**src/rtl/fifo_pkg.sv**
```systemverilog
// Shared types and helpers for the level-reporting FIFO.
package fifo_pkg;

  typedef enum logic {FIFO_MODE_REG, FIFO_MODE_FWFT} fifo_mode_t;

  // Wrapping pointer increment for arbitrary (non power-of-two) depths.
  function automatic int unsigned ptr_incr(input int unsigned ptr, input int unsigned depth);
    return (ptr == depth - 1) ? 32'd0 : ptr + 32'd1;
  endfunction

  // Width needed to hold an entry count in the range 0..depth.
  function automatic int lvl_w(input int depth);
    return $clog2(depth + 1);
  endfunction

endpackage

```
**src/rtl/fifo_mem.sv**
```systemverilog
// Storage array: one synchronous write port, one asynchronous read port.
module fifo_mem #(
  parameter int DEPTH = 8,
  parameter int WIDTH = 8,
  localparam int AW = $clog2(DEPTH)
) (
  input  logic             clk,
  input  logic             we,
  input  logic [AW-1:0]    waddr,
  input  logic [WIDTH-1:0] wdata,
  input  logic [AW-1:0]    raddr,
  output logic [WIDTH-1:0] rdata
);

  logic [WIDTH-1:0] mem [DEPTH];

  // Write port; contents are deliberately left unreset.
  always_ff @(posedge clk) begin
    if (we) mem[waddr] <= wdata;
  end

  assign rdata = mem[raddr];

endmodule

```
**src/rtl/fifo_lvl.sv**
```systemverilog
// Single-clock FIFO with fill level, almost-full/empty thresholds,
// sticky error flags, synchronous flush and selectable read mode.
module fifo_lvl
  import fifo_pkg::*;
#(
  parameter int         DEPTH     = 8,
  parameter int         WIDTH     = 8,
  parameter int         AFULL_TH  = DEPTH - 1,
  parameter int         AEMPTY_TH = 1,
  parameter fifo_mode_t MODE      = FIFO_MODE_FWFT
) (
  input  logic                      clk,
  input  logic                      rst_n,
  input  logic                      flush,
  input  logic                      clr_err,
  input  logic                      push,
  input  logic [WIDTH-1:0]          wdata,
  input  logic                      pop,
  output logic [WIDTH-1:0]          rdata,
  output logic                      rdata_valid,
  output logic                      full,
  output logic                      empty,
  output logic                      almost_full,
  output logic                      almost_empty,
  output logic [lvl_w(DEPTH)-1:0]   level,
  output logic                      overflow,
  output logic                      underflow
);

  localparam int PW = $clog2(DEPTH);
  localparam int LW = lvl_w(DEPTH);

  if (DEPTH < 2 || WIDTH < 1 || AFULL_TH < 1 || AFULL_TH > DEPTH ||
      AEMPTY_TH < 0 || AEMPTY_TH > DEPTH - 1) begin : g_param_err
    $error("fifo_lvl: parameter out of range (DEPTH=%0d WIDTH=%0d AFULL_TH=%0d AEMPTY_TH=%0d)",
           DEPTH, WIDTH, AFULL_TH, AEMPTY_TH);
  end

  logic [PW-1:0]    wptr;
  logic [PW-1:0]    rptr;
  logic [WIDTH-1:0] mem_rdata;
  logic             pop_ok;
  logic             push_ok;
  logic             pop_acc;
  logic             push_acc;

  // Status decodes come from the registered level only.
  assign empty        = (level == '0);
  assign full         = (level == LW'(DEPTH));
  assign almost_full  = (level >= LW'(AFULL_TH));
  assign almost_empty = (level <= LW'(AEMPTY_TH));

  // A push into a full FIFO is legal when the head is popped in the same cycle.
  assign pop_ok   = pop && !empty;
  assign push_ok  = push && (!full || pop_ok);
  assign pop_acc  = pop_ok && !flush;
  assign push_acc = push_ok && !flush;

  // Pointers, level and sticky error flags; flush wins over everything else.
  always_ff @(posedge clk or negedge rst_n) begin
    if (!rst_n) begin
      wptr      <= '0;
      rptr      <= '0;
      level     <= '0;
      overflow  <= 1'b0;
      underflow <= 1'b0;
    end else if (flush) begin
      wptr      <= '0;
      rptr      <= '0;
      level     <= '0;
      overflow  <= 1'b0;
      underflow <= 1'b0;
    end else begin
      if (push_acc) wptr <= PW'(ptr_incr(32'(wptr), 32'(DEPTH)));
      if (pop_acc)  rptr <= PW'(ptr_incr(32'(rptr), 32'(DEPTH)));
      level <= level + LW'(push_acc) - LW'(pop_acc);
      if (push && !push_ok)  overflow  <= 1'b1;
      else if (clr_err)      overflow  <= 1'b0;
      if (pop && !pop_ok)    underflow <= 1'b1;
      else if (clr_err)      underflow <= 1'b0;
    end
  end

  fifo_mem #(
    .DEPTH (DEPTH),
    .WIDTH (WIDTH)
  ) u_mem (
    .clk   (clk),
    .we    (push_acc),
    .waddr (wptr),
    .wdata (wdata),
    .raddr (rptr),
    .rdata (mem_rdata)
  );

  if (MODE == FIFO_MODE_FWFT) begin : g_fwft
    assign rdata       = mem_rdata;
    assign rdata_valid = !empty;
  end else begin : g_reg
    logic [WIDTH-1:0] rdata_p1;
    logic             vld_p1;

    // Registered read: head word captured on an accepted pop, valid for one cycle.
    always_ff @(posedge clk or negedge rst_n) begin
      if (!rst_n) begin
        rdata_p1 <= '0;
        vld_p1   <= 1'b0;
      end else if (flush) begin
        vld_p1   <= 1'b0;
      end else begin
        vld_p1 <= pop_acc;
        if (pop_acc) rdata_p1 <= mem_rdata;
      end
    end

    assign rdata       = rdata_p1;
    assign rdata_valid = vld_p1;
  end

endmodule

```
**config.mk**
```make
export PLATFORM = asap7
export DESIGN_NAME = fifo_lvl
export DESIGN_NICKNAME = d
export VERILOG_FILES = /design/src/rtl/fifo_pkg.sv /design/src/rtl/fifo_mem.sv /design/src/rtl/fifo_lvl.sv
export SDC_FILE = /design/constraint.sdc
export NUM_CORES = 1
export LEC_CHECK = 0
export BUFFER_PORTS_ARGS = -buffer_cell BUFx2_ASAP7_75t_R
export CAP_MARGIN = 20
export CORE_ASPECT_RATIO = 1.1
export CORE_MARGIN = 2
export CORE_UTILIZATION = 25
export CORNER = TC
export DETAILED_ROUTE_END_ITERATION = 12
export GPL_TIMING_DRIVEN = 0
export PLACE_DENSITY = 0.46
export SYNTH_ARGS = -nofsm -noshare
export SYNTH_HDL_FRONTEND = slang
export SYNTH_SLANG_ARGS = --single-unit
export TNS_END_PERCENT = 100
```
**constraint.sdc**
```tcl
# times in ps, capacitances in fF
create_clock -name clk -period 310 [get_ports clk]
set_input_delay 15.5 -clock clk [delete_from_list [all_inputs] [get_ports clk]]
set_output_delay 15.5 -clock clk [all_outputs]
set_load 10 [all_outputs]
```
After elaboration in Yosys (flattened, before gate mapping)
Memories as Yosys holds them, arrays and structs flattened.
Index checks and enable logic that the tools add are counted.
{"block": "op_classes", "addsub": 4, "mul": 0, "div_mod_pow": 0, "magnitude_cmp": 2, "n_eq_ne": 3, "shift": 0, "muxes": 14, "bitwise": 0, "reduce_logical": 17}
{"operator": "$mux 3", "n": 6}
{"operator": "$mux 1", "n": 7}
{"operator": "$add 3x1->3 const B", "n": 2}
{"operator": "$eq 3x3->1 const B", "n": 2}
{"operator": "$logic_and 1x1->1", "n": 6}
{"operator": "$reduce_bool 3->1", "n": 2}
{"operator": "$logic_not 1->1", "n": 5}
{"operator": "$add 4x1->4", "n": 1}
{"operator": "$eq 4x4->1 const B", "n": 1}
{"operator": "$ge 4x3->1 const B", "n": 1}
{"operator": "$le 4x1->1 const B", "n": 1}
{"operator": "$logic_not 4->1", "n": 1}
{"operator": "$mux 4", "n": 1}
{"operator": "$reduce_bool 2->1", "n": 2}
{"operator": "$sub 4x1->4", "n": 1}
{"operator": "$logic_or 1x1->1", "n": 1}
{"block": "totals", "regBits": 12, "latchBits": 0, "ramBits": 64, "mem_bits_ro": 0, "in_bits": 14, "output_inout_bits": 19, "memories": 1}
{"memory": "u_mem.mem", "words": 8, "width": 8, "read_ports": 1, "rd_ports_with_merged_regs": 0, "wr": 1, "line_no": "fifo_mem.sv:15", "text": "logic [WIDTH-1:0] mem [DEPTH];"}

Longest topological paths before layout
Gate-level depths: netlist (run 1).
{"block": "logic_depth", "word_depth": 9, "depth_mapped": 10, "mapped_depth_nobuf": 8}

Cells and area by module
Synthesis (run 1) repeated with hierarchy kept, for this count alone.
{"block": "unflattened", "cells_unflattened": 422, "area_unflattened_um2": 55.491}
{"module": "fifo_mem", "instances": 1, "cells_each": 337, "area_each_um2": 43.769}
{"module": "fifo_lvl", "instances": 1, "cells_each": 85, "area_each_um2": 11.722}

Worst setup path before layout (run 1)
Ideal clock, no wire load.
{"block": "synth_timing", "kind": "flip-flop to flip-flop", "from": "register level[3]", "to": "register level[2]", "t_arrival_ps": 338.8, "setup_slack_ps": -47.6, "stages_incl_launch_ff": 10, "path_buffers": 1, "period_less_slack_ps": 357.6, "cell_sequence": "DFFASRHQNx1 -> BUFx6f -> INVx1 -> OA211x2 -> NOR2x1 -> OR3x1 -> FAx1 -> XNOR2x2 -> XNOR2x2 -> AND2x2"}
{"block": "synth_between", "elab_chain_cells": 9}
{"item": "from (decl)", "line_no": "fifo_lvl.sv:25", "text": "output logic [lvl_w(DEPTH)-1:0] level,"}
{"item": "from (signal assigned)", "line_no": "fifo_lvl.sv:76", "text": "level <= level + LW'(push_acc) - LW'(pop_acc);"}
{"item": "$logic_not 4->1", "line_no": "fifo_lvl.sv:48", "text": "assign empty = (level == '0);"}
{"item": "$logic_not 1->1", "line_no": "fifo_lvl.sv:54", "text": "assign pop_ok = pop && !empty;"}
{"item": "$logic_and 1x1->1", "line_no": "fifo_lvl.sv:54"}
{"item": "$logic_or 1x1->1", "line_no": "fifo_lvl.sv:55", "text": "assign push_ok = push && (!full || pop_ok);"}
{"item": "$logic_and 1x1->1", "line_no": "fifo_lvl.sv:55"}
{"item": "$logic_and 1x1->1", "line_no": "fifo_lvl.sv:57", "text": "assign push_acc = push_ok && !flush;"}
{"item": "$add 4x1->4", "line_no": "fifo_lvl.sv:76"}
{"item": "$sub 4x1->4 (*)", "line_no": "fifo_lvl.sv:76"}
{"item": "$mux 4 (*)", "line_no": "fifo_lvl.sv:67", "text": "end else if (flush) begin"}
Mark *: on every way between the ends. The rest lies on a longest branch, timed or not.
A chain may end at the register's enable or synchronous reset.

Worst setup path after layout (run 1)
{"block": "layout_timing", "from": "register level[0]", "to": "register level[2]"}
Same word-level chain as after synthesis.

==> results_dict.tcl, run 1 <==
set metrics [dict create \
    outcome "complete, but fails checks" \
    violations "setup timing" \
    dp_hpwl_mm 1.06 \
    p_per_area_nw_per_um2 16100 \
    htreeDepth 3 \
    slowest_stage "DFFASRHQNx1" \
    initial_core_util_pct 25.7 \
    slew_headroom_pct 76.7 \
    grt_pass1_wl_mm 2.25 \
    synth_area_sq_um 58.2 \
    die_w_microns 18.5 \
    layout.nets 570 \
    hp-class "in -> reg" \
    synth_area_leader_cell "DFFHQNx1" \
    yosys.area_share.adder_pct 0.351 \
    io_pins 33 \
    yosysMostFrequentCell "INVx1" \
    hold_start "wdata[0]" \
    dpl.cell_count 625 \
    drv_slew 0 \
    yosys.area_share.simple_pct 22.5 \
    ff_latch_area_sq_um 23.2 \
    drc_errors 0 \
    synth-warning-count 1 \
    timing.rr.start "level[0]" \
    synth_compound_area_share_pct 24.2 \
    fillCellCount 1086 \
    cp-start-kind "register" \
    clockBufferDepth 2 \
    tns_ps -139 \
    finish.utilization_pct 31.3 \
    skew_ps 4.54 \
    synth_top_cell_area_share_pct 32.1 \
    finalCritPeriodShare_pct 108 \
    fmax_mhz 3000 \
    syn_area_per_cell_sq_um 0.125 \
    drive_gt1_share_pct 40.9 \
    synth.distinct_cells 32 \
    period_needed_ps 333 \
    cpLargestDelayFamily "simple AND/OR/NAND/NOR gates" \
    hold_viol_final 0 \
    crit_path_end_kind "register" \
    rows 58 \
    dieArea_sq_um 371 \
    wirelength_mm 1.51 \
    yosys_most_used_dff "DFFHQNx1" \
    ys_seq_area_share_pct 39.9 \
    cts_tree "built" \
    wl_per_cell_microns 2.23 \
    rsz0062_at_grt "yes" \
    cp_cell_sequence "BUFx6f, BUFx3, NAND3x2, OA211x2, NOR2x1, OR3x1, FAx1, XNOR2x2, XNOR2x2, AND2x2" \
    grt_pass1_vias 4045 \
    worst_setup_hold_path_clk_slew_ps 26 \
    setup_violations 9 \
    cpMostUsedCell "XNOR2x2" \
    crit_fanout 4 \
    cpPeakStageDelay_ps 63 \
    syn_to_final_growth_pct 21.7 \
    cts_sinks 76 \
    cts-root-buf "BUFx4" \
    place_congestion 0.531 \
    worstPathArrival_ps 382 \
    ys_ff_latch 76 \
    synth_comb_area_leader "compound AO/OA/AOI/OAI gates" \
    setup_slack_ps -23.4 \
    yosys-top-cells-area "DFFHQNx1 32%, AND3x1 9.2%, DFFASRHQNx1 7.8%" \
    p_leak_nw 68.2 \
    grt_start_max_net_pins 13 \
    critPathKind "reg -> reg" \
    drtPass1Iterations 3 \
    diodes 0 \
    synth-xor-area-share_pct 1.68 \
    worst-endpoint-required_ps 358 \
    core_area_sq_um 227 \
    crit_buf_inv 2 \
    vias 4355 \
    fp.dieH_microns 20.0 \
    syn-instance-count 467 \
    drt_iter0_drc 63 \
    startpoint "level[0]" \
    multi_input_area_sq_um 28.4 \
    postRouteAntennaNets 0 \
    synth_commonest_cells "71 x INVx1, 64 x DFFHQNx1, 61 x AND3x1" \
    portBuffers 31 \
    cts-buffers-inserted 9 \
    insertion_delay_ps 64 \
    worst_slew_pin_slew_ps 74.7 \
    viasPerCell 6.44 \
    vdd.ir_drop.worst_mv 4.44 \
    synth-async-reset-ratio_pct 15.8 \
    final_cells 676 \
    grt_overflow 0 \
    maxCapViolations 0 \
    grt_util_all_layers_pct 4.83 \
]
worst paths after layout:
path                                        end  slack [ps]  cells after the start
worst min-delay path            u_mem.mem[4][0]           3                      3
worst min register to register  u_mem.mem[3][1]          66                      2
worst max-delay path                   level[2]         -23                     10
worst max register to register         level[2]         -23                     10
min in group asynchronous              level[1]          12                      5
max in group asynchronous               rptr[1]         276                      5
cell usage in the layout (no fill, tap or decap), types with 4 or more instances in the layout:
cell type,count
AO21x1,38
AND3x1,60
OA211x2,29
AOI21x1,8
BUFx12f,5
AO21x2,42
NAND2x1,33
BUFx4,9
AND2x2,15
BUFx6f,26
BUFx4f,4
INVx1,69
BUFx3,16
OR4x1,5
NOR2x1,13
OR3x1,11
OA21x2,13
BUFx2,51
XNOR2x2,5
DFFHQNx1,64
TIEHIx1,12
DFFASRHQNx1,12
flip-flops by register name, summed over array words and instances, names as in the netlist:
register / count
level: 4
u_mem.mem: 64
rptr: 3
underflow: 1
wptr: 3
overflow: 1
metal layers:
layer	global-route usage (%)	part of all wire (%)	routed length, microns
M2	12.0	46	688
M3	8.83	45	676
M4	1.77	8.0	120
M5	0.958	1.3	20
M6	0	0	0
M7	0	0	0
logic make-up (layout without fill, tap and decap cells):
logic type / after synthesis / count (layout)
AO/OA/AOI/OAI: 135 / 135
XOR/XNOR: 6 / 6
adder cells (fa/ha/maj): 1 / 1
buffers and inverters: 104 / 186
flip-flops: 76 / 76
other: 1 / 12
AND/OR/NAND/NOR: 144 / 144
power breakdown:
group | switching [mW] | internal (mW)
clock network | 0.107 | 0.0945
registers | 0.0328 | 0.368
logic | 0.279 | 0.257
total | 0.418 | 0.720
worst min-delay path: cells and delay by family:
kind                   cells  cell delay [ps]
AOI/OAI and AO/OA          1               26
buffers and inverters      2               43
area by class of cell:
| class | count | area share [%] |
|---|---|---|
| sequential | 76 | 32.8 |
| timing repair buffer | 67 | 8.42 |
| inverter | 71 | 4.42 |
| clock buffer | 14 | 2.24 |
| tie | 12 | 0.741 |
| tap | 116 | 4.77 |
| clock inverter | 2 | 0.247 |
| buffer | 32 | 6.30 |
| multi-input combinational | 286 | 40.1 |
repair_timing:
item                                   CTS  global route
setup endpoints to repair                9            10
pin swaps                               14             2
hold buffers                            17             1
cloned                                   1             2
setup buffers                           12             3
resized for setup                       52            14
endpoints found under the hold margin   64             1
stage by stage:
stage | worst slack (ps) | area [sq um] | hold WS (ps) | total power [mW]
finish | -23.4 | 70.9 | 3.16 | 1.14
global route | -33.7 | 70.9 | 0.679 | 1.18
CTS | -30.0 | 69.8 | 0.632 | 1.12
detailed placement | -34.5 | 64.4 | 23.2 | 0.864
global placement | -35.2 | 64.4 | 23.1 | 0.862
floorplan | -35.3 | 58.8 | -5.66 | 0.785
Power figures use the tool's default switching activity.
==> run 2, diff against run 1 <==
Settings changed: SYNTH_HIERARCHICAL set to 1, SYNTH_MINIMUM_KEEP_SIZE set to 0.
==> run 2 against run 1 <==
The flow still finishes with violations (setup timing). Sequential power up 5%. Area after synthesis down 4.7%. Critical path type is now reg -> out. Design area up 0.23%. Non-clock buffer count up 19. Register-to-register slack better by 9 ps. Clock power about the same. Count of clock-buffer cells in the layout down 3. Die area down 3.7%.
==> results_dict.tcl, run 2 <==
set metrics [dict create \
    p_leak_nw 71.4 \
    outcome "complete, but fails checks" \
    p_switching_mw 0.392 \
    synth.distinct_cells 33 \
    timing.rr.start "level[2]" \
    cp-start-kind "register" \
    ys_ff_latch 76 \
    syn-instance-count 422 \
    hold_depth 3 \
    slowest_stage "DFFASRHQNx1" \
    insertion_delay_ps 64 \
    synth_area_leader_cell "DFFHQNx1" \
    vias 3871 \
    yosysMostFrequentCell "DFFHQNx1" \
    yosys.area_share.simple_pct 24.6 \
    wl_m2_microns 531 \
    place_congestion 0.531 \
    htreeDepth 3 \
    p_comb_share_pct 41.7 \
    drt_iter0_drc 69 \
    rsz0062_at_grt "yes" \
    wirelength_mm 1.28 \
    syn_to_final_growth_pct 28.0 \
    yosys-top-cells-area "DFFHQNx1 34%, NOR2x1 8.7%, DFFASRHQNx1 8.2%" \
    drtPass1Iterations 4 \
    core_area_sq_um 218 \
    cts_sinks 76 \
    portBuffers 32 \
    synth_commonest_cells "64 x DFFHQNx1, 55 x NOR2x1, 51 x INVx1" \
    reg_top3 "u_mem/mem x64, level x4" \
    slew_headroom_pct 77.2 \
    drc_errors 0 \
    synth_compound_area_share_pct 19.9 \
    hold_end "u_mem/mem[6][2]" \
    wl_m3_microns 650 \
    layout_commonest_cell "DFFHQNx1" \
    worst_hold_slack_ps 2.54 \
    setup_violations 9 \
    synth_top_cell_area_share_pct 33.6 \
    crit_fanout 10 \
    wl_per_cell_microns 1.96 \
    synth_comb_area_leader "simple AND/OR/NAND/NOR gates" \
    worst_setup_hold_path_clk_slew_ps 27 \
    largest_reg_flops 64 \
    regMostFlops "u_mem/mem" \
    cpPeakStageDelay_ps 68 \
    grt_overflow 0 \
    violations "setup timing" \
    tns_ps -158 \
    drive_gt1_share_pct 42.1 \
    synth_area_sq_um 55.5 \
    clkPwrFrac_pct 18.7 \
    grt_pass1_wl_mm 1.93 \
    rows 57 \
    drv_slew 0 \
    fmax_mhz 3020 \
    cts-buffers-inserted 9 \
    setup_slack_ps -21.1 \
    cts_tree "built" \
    cp_cell_sequence "INVx2, BUFx12f, BUFx12f, NAND2x1, OA211x2, OR4x1, BUFx6f" \
    synth-xor-area-share_pct 1.50 \
    worst-endpoint-required_ps 295 \
    internal_power_mw 0.667 \
    yosys.area_share.adder_pct 0.368 \
    m3_usage_pct 9.02 \
    period_needed_ps 331 \
    crit_path_end_kind "primary output" \
    swShare_pct 37.0 \
    ys_seq_area_share_pct 41.8 \
    final_cell_mix "64 x DFFHQNx1, 55 x BUFx2, 52 x NOR2x1" \
    hold_viol_final 0 \
    hold_start "wdata[2]" \
    seqPwrFrac_pct 39.6 \
    io_pins 33 \
    grt_pass1_vias 3552 \
    critPathKind "reg -> out" \
    worstPathArrival_ps 316 \
    cpMostUsedCell "BUFx12f" \
    worst_slew_pin_slew_ps 72.9 \
    dieArea_sq_um 357 \
    synth-async-reset-ratio_pct 15.8 \
    grt_util_all_layers_pct 4.35 \
    top_usage_layer "M2" \
    fillCellCount 1016 \
    finish.utilization_pct 32.6 \
    cpLargestDelayFamily "buffers and inverters" \
    crit_buf_inv 4 \
    vdd.ir_drop.worst_mv 4.15 \
    gr-usage-m4_pct 1.84 \
    initial_core_util_pct 25.5 \
    layout.nets 549 \
    wl_m4_microns 76 \
    p_per_area_nw_per_um2 14900 \
    dp_hpwl_microns 883 \
    die_w_microns 18.2 \
    diodes 0 \
    timing.rr.end "level[2]" \
    fp.dieH_microns 19.6 \
    rr_worst_depth 9 \
    cts-root-buf "BUFx4" \
    hp-class "in -> reg" \
    clockBufferDepth 2 \
    r2r_slack_ps -15 \
    grt_start_max_net_pins 17 \
    syn_area_per_cell_sq_um 0.131 \
    use_m2_pct 9.30 \
    maxCapViolations 0 \
    viasPerCell 5.93 \
    postRouteAntennaNets 0 \
    synth-warning-count 33 \
    skew_ps 3.76 \
    yosys_most_used_dff "DFFHQNx1" \
    finalCritPeriodShare_pct 107 \
]
[run 2: worst max path at each step]
stage,endpoint,slack (ps),from,cells past startpoint
finish,rdata[7],-21,rptr[1],7
global route,rdata[7],-33,rptr[1],7
CTS,rdata[2],-22,rptr[1],7
detailed placement,level[2],-31,level[3],9
global placement,level[2],-32,level[3],9
floorplan,level[2],-31,level[2],10
[run 2: repair_timing]
| item | in CTS | in global routing |
|---|---|---|
| setup endpoints to repair | 54 | 68 |
| gates resized for setup | 34 | 16 |
| gates cloned | 0 | 2 |
| setup buffers | 17 | 13 |
| hold endpoints to repair | 81 | 1 |
| hold buffers | 27 | 1 |
| pin swaps | 13 | 6 |
[run 2: cell type report]
class / instances / area [sq um] / area share (%)
Buffer: 26 / 4.33 / 6.10
Clock buffer: 11 / 1.24 / 1.75
Clock inverter: 5 / 0.714 / 1.01
Inverter: 54 / 2.46 / 3.47
Multi-Input combinational cell: 263 / 26.7 / 37.5
Sequential cell: 76 / 23.2 / 32.7
Tap cell: 114 / 3.32 / 4.68
Tie cell: 12 / 0.525 / 0.739
Timing Repair Buffer: 92 / 8.54 / 12.0
[run 2: cells by family after synthesis]
group / count (synthesis)
and+or+nand+nor: 150
AOI/OAI and AO/OA: 107
buffers and inverters: 82
DFF: 76
xor gates and xnor gates: 5
adders and majority gates: 1
other: 1
[run 2: power by group through the flow]
stage	Clock, mW	Sequential (mW)	Combinational (mW)
2_1_floorplan	0	0.425	0.324
3_3_place_gp	0	0.428	0.386
3_5_place_dp	0	0.428	0.386
4_1_cts	0.203	0.417	0.432
5_1_grt	0.212	0.424	0.460
6_report	0.198	0.420	0.442
[run 2: worst reg2reg max path, delay by kind of cell, from the launching register on]
family / cells / stage delay (ps)
and+or+nand+nor: 4 / 109
xor gates and xnor gates: 3 / 93
DFF: 1 / 62
adders and majority gates: 1 / 26
buffers and inverters: 1 / 22
[run 2: layer usage]
metal	part of all wire [%]	up-vias
M4	5.9	15
M3	51	119
M5	1.6	0
M1	-	1591
M6	0	0
M7	0	-
M2	41	2146
[run 2: stage by stage]
stage,power [mW],worst slack [ps],std cells,cell area [sq um]
after floorplan,0.749,-31.5,433,56.0
after global placement,0.814,-32.2,579,61.7
after detailed placement,0.815,-30.9,579,61.7
after CTS,1.05,-22.0,637,68.3
after global routing,1.10,-32.8,653,71.0
final,1.06,-21.1,653,71.0
==> run 3, diff against run 2 <==
Settings changed: ABC_AREA set to 1.
==> run 3 against run 2 <==
The run now ends clean. Worst hold slack better by 1.6 ps. Worst setup slack improved by 22 ps. Register-to-register slack improved by 28 ps. Core utilization is 0.41 points lower.
==> results_dict.tcl, run 3 <==
set metrics [dict create \
    cp_cell_sequence "INVx2, BUFx6f, BUFx6f, AND2x2, NOR2x1, OAI21x1, NAND2x1, BUFx6f" \
    wl_m4_microns 72 \
    worst-endpoint-required_ps 295 \
    swShare_pct 41.8 \
    drive_gt1_share_pct 35.4 \
    yosys.area_share.adder_pct 0.335 \
    cts-root-buf "BUFx4" \
    synth-xor-area-share_pct 0.263 \
    placed_area_sq_um 67.3 \
    layout.nets 628 \
    clockBufferDepth 2 \
    viasPerCell 5.72 \
    use_m2_pct 9.19 \
    critPathKind "reg -> out" \
    p_leak_nw 75.8 \
    worst_setup_hold_path_clk_slew_ps 24 \
    dieArea_sq_um 385 \
    internal_power_mw 0.779 \
    slowest_stage "DFFASRHQNx1" \
    drtPass1Iterations 3 \
    drt_iter0_drc 47 \
    layout_commonest_cell "NOR2x1" \
    synth_commonest_cells "75 x NOR2x1, 70 x INVx1, 67 x NAND2x1" \
    postRouteAntennaNets 0 \
    cts-buffers-inserted 9 \
    rows 60 \
    cp-start-kind "register" \
    cts_tree "built" \
    synth_compound_area_share_pct 22.2 \
    wl_m3_microns 693 \
    vias 4213 \
    crit_fanout 5 \
    place_congestion 0.509 \
    syn-instance-count 501 \
    core_area_sq_um 240 \
    fp.dieH_microns 20.4 \
    tns_ps 0 \
    worstPathArrival_ps 293 \
    synth_comb_area_leader "simple AND/OR/NAND/NOR gates" \
    dp_hpwl_mm 1.01 \
    grt_start_max_net_pins 13 \
    synth-warning-count 33 \
    io_pins 33 \
    hold_viol_final 0 \
    synth_area_leader_cell "DFFHQNx1" \
    reg_top3 "u_mem/mem x64, level x4" \
    grt_pass1_vias 4030 \
    post-place-ws_ps -28.8 \
    p_per_area_nw_per_um2 17300 \
    drv_slew 0 \
    syn_area_per_cell_sq_um 0.122 \
    seqPwrFrac_pct 31.1 \
    wirelength_mm 1.36 \
    p_switching_mw 0.559 \
    synth_area_sq_um 60.9 \
    wl_per_cell_microns 1.85 \
    diodes 0 \
    top_usage_layer "M2" \
    finalCritPeriodShare_pct 99.6 \
    cpMostUsedCell "BUFx6f" \
    synth-async-reset-ratio_pct 15.8 \
    grt_util_all_layers_pct 4.33 \
    initial_core_util_pct 25.4 \
    drc_errors 0 \
    hp-class "in -> reg" \
    m3_usage_pct 9.15 \
    regMostFlops "u_mem/mem" \
    yosys.area_share.simple_pct 29.2 \
    outcome "complete, no violations" \
    portBuffers 32 \
    clkPwrFrac_pct 15.8 \
    syn_to_final_growth_pct 26.7 \
    ys_ff_latch 76 \
    grt_pass1_wl_mm 2.08 \
    largest_reg_flops 64 \
    vdd.ir_drop.worst_mv 6.76 \
    skew_ps 3.17 \
    worst_slew_pin_slew_ps 87.4 \
    slew_headroom_pct 72.7 \
    p_comb_share_pct 53.1 \
    maxCapViolations 0 \
    cts_sinks 76 \
    period_needed_ps 309 \
    cpPeakStageDelay_ps 67 \
    setup_violations 0 \
    synth.distinct_cells 26 \
    wl_m2_microns 573 \
    fin_area_sq_um 77.2 \
    crit_path_end_kind "primary output" \
    final_cell_mix "74 x NOR2x1, 67 x INVx1, 64 x DFFHQNx1" \
    yosysMostFrequentCell "NOR2x1" \
    yosys_most_used_dff "DFFHQNx1" \
    insertion_delay_ps 64 \
    fmax_mhz 3240 \
    die_w_microns 18.9 \
    fillCellCount 1151 \
    yosys-top-cells-area "DFFHQNx1 31%, NOR2x1 11%, NAND2x1 9.6%" \
    rsz0062_at_grt "yes" \
    setup_slack_ps 1.35 \
    gr-usage-m4_pct 1.79 \
    synth_top_cell_area_share_pct 30.6 \
    ys_seq_area_share_pct 38.1 \
    grt_overflow 0 \
    htreeDepth 3 \
]
[run 3: cell types whose count changed after synthesis, sizes merged, moves of 4 or more]
cell / before / now
NAND2: 50 / 77
OR4: 13 / 0
BUF: 28 / 20
INV: 54 / 81
AO21: 48 / 52
XNOR2: 5 / 1
OAI21: 1 / 41
NOR2: 55 / 82
AND2: 9 / 22
AND4: 5 / 0
OA211: 34 / 0
AOI21: 0 / 18
OA21: 21 / 17
[run 3: critical path, delay by kind of cell, from the launching register on]
kind / cells / cell delay (ps)
AND/OR/NAND/NOR: 3 / 49
flip-flops: 1 / 67
AO/OA/AOI/OAI: 1 / 16
buffers and inverters: 4 / 93
[run 3: power by group through the flow]
stage | logic (mW) | registers [mW] | clock network (mW)
global route | 0.740 | 0.420 | 0.224
CTS | 0.677 | 0.416 | 0.216
detailed placement | 0.590 | 0.434 | 0
global placement | 0.588 | 0.434 | 0
floorplan | 0.498 | 0.431 | 0
finish | 0.710 | 0.417 | 0.212
[run 3: final cells by class]
cell class / count / area, sq um / area share, %
plain buffers: 19 / 2.96 / 3.83
clock buffers: 12 / 1.68 / 2.17
clock inverters: 2 / 0.175 / 0.227
inverters: 81 / 3.94 / 5.10
multi-input cells: 323 / 32.6 / 42.2
flip-flops and latches: 76 / 23.2 / 30.1
well taps: 120 / 3.50 / 4.53
tie cells: 12 / 0.525 / 0.680
repair buffers: 91 / 8.60 / 11.1
[run 3: path summary, 6_finish.rpt]
kind	endpoint	startpoint	slack, ps	depth (start not counted)
worst max-delay path	rdata[2]	rptr[1]	1	8
worst min-delay path	wptr[1]	flush	4	4
worst max register to register	level[2]	level[2]	13	11
worst min register to register	u_mem/mem[2][2]	u_mem/mem[2][2]	64	2
max in group asynchronous	level[1]	rst_n	276	5
min in group asynchronous	overflow	rst_n	9	5
[run 3: per-layer routing]
metal  share of wire [%]  up-vias
M7                     0        -
M6                     0        0
M5                   1.8        0
M4                   5.3       14
M3                    51      123
M2                    42     2320
M1                     -     1756
[run 3: per-stage QoR]
step	instances	hold WS, ps	power (mW)	util [%]
floorplan	512	-5.66	0.929	-
global placement	664	21.8	1.02	28.1
detailed placement	664	22.9	1.02	28.1
CTS	726	2.41	1.31	31.3
global route	736	2.80	1.38	32.2
finish	736	4.19	1.34	32.2
[run 3: repair_timing]
item / CTS / global route
gates resized for setup: 55 / 30
pin swaps: 17 / 14
hold endpoints to repair: 35 / 0
hold buffers: 25 / 0
gates cloned: 2 / 3
endpoints found under the setup margin: 74 / 10
setup buffers: 21 / 10
[run 3: cells by family (layout without fill, tap and decap cells)]
group	count (synthesis)	after routing
other cells	1	12
buf+inv	101	205
simple gates	191	191
flops	76	76
xor+xnor	1	1
fa+ha+maj	1	1
compound gates	130	130
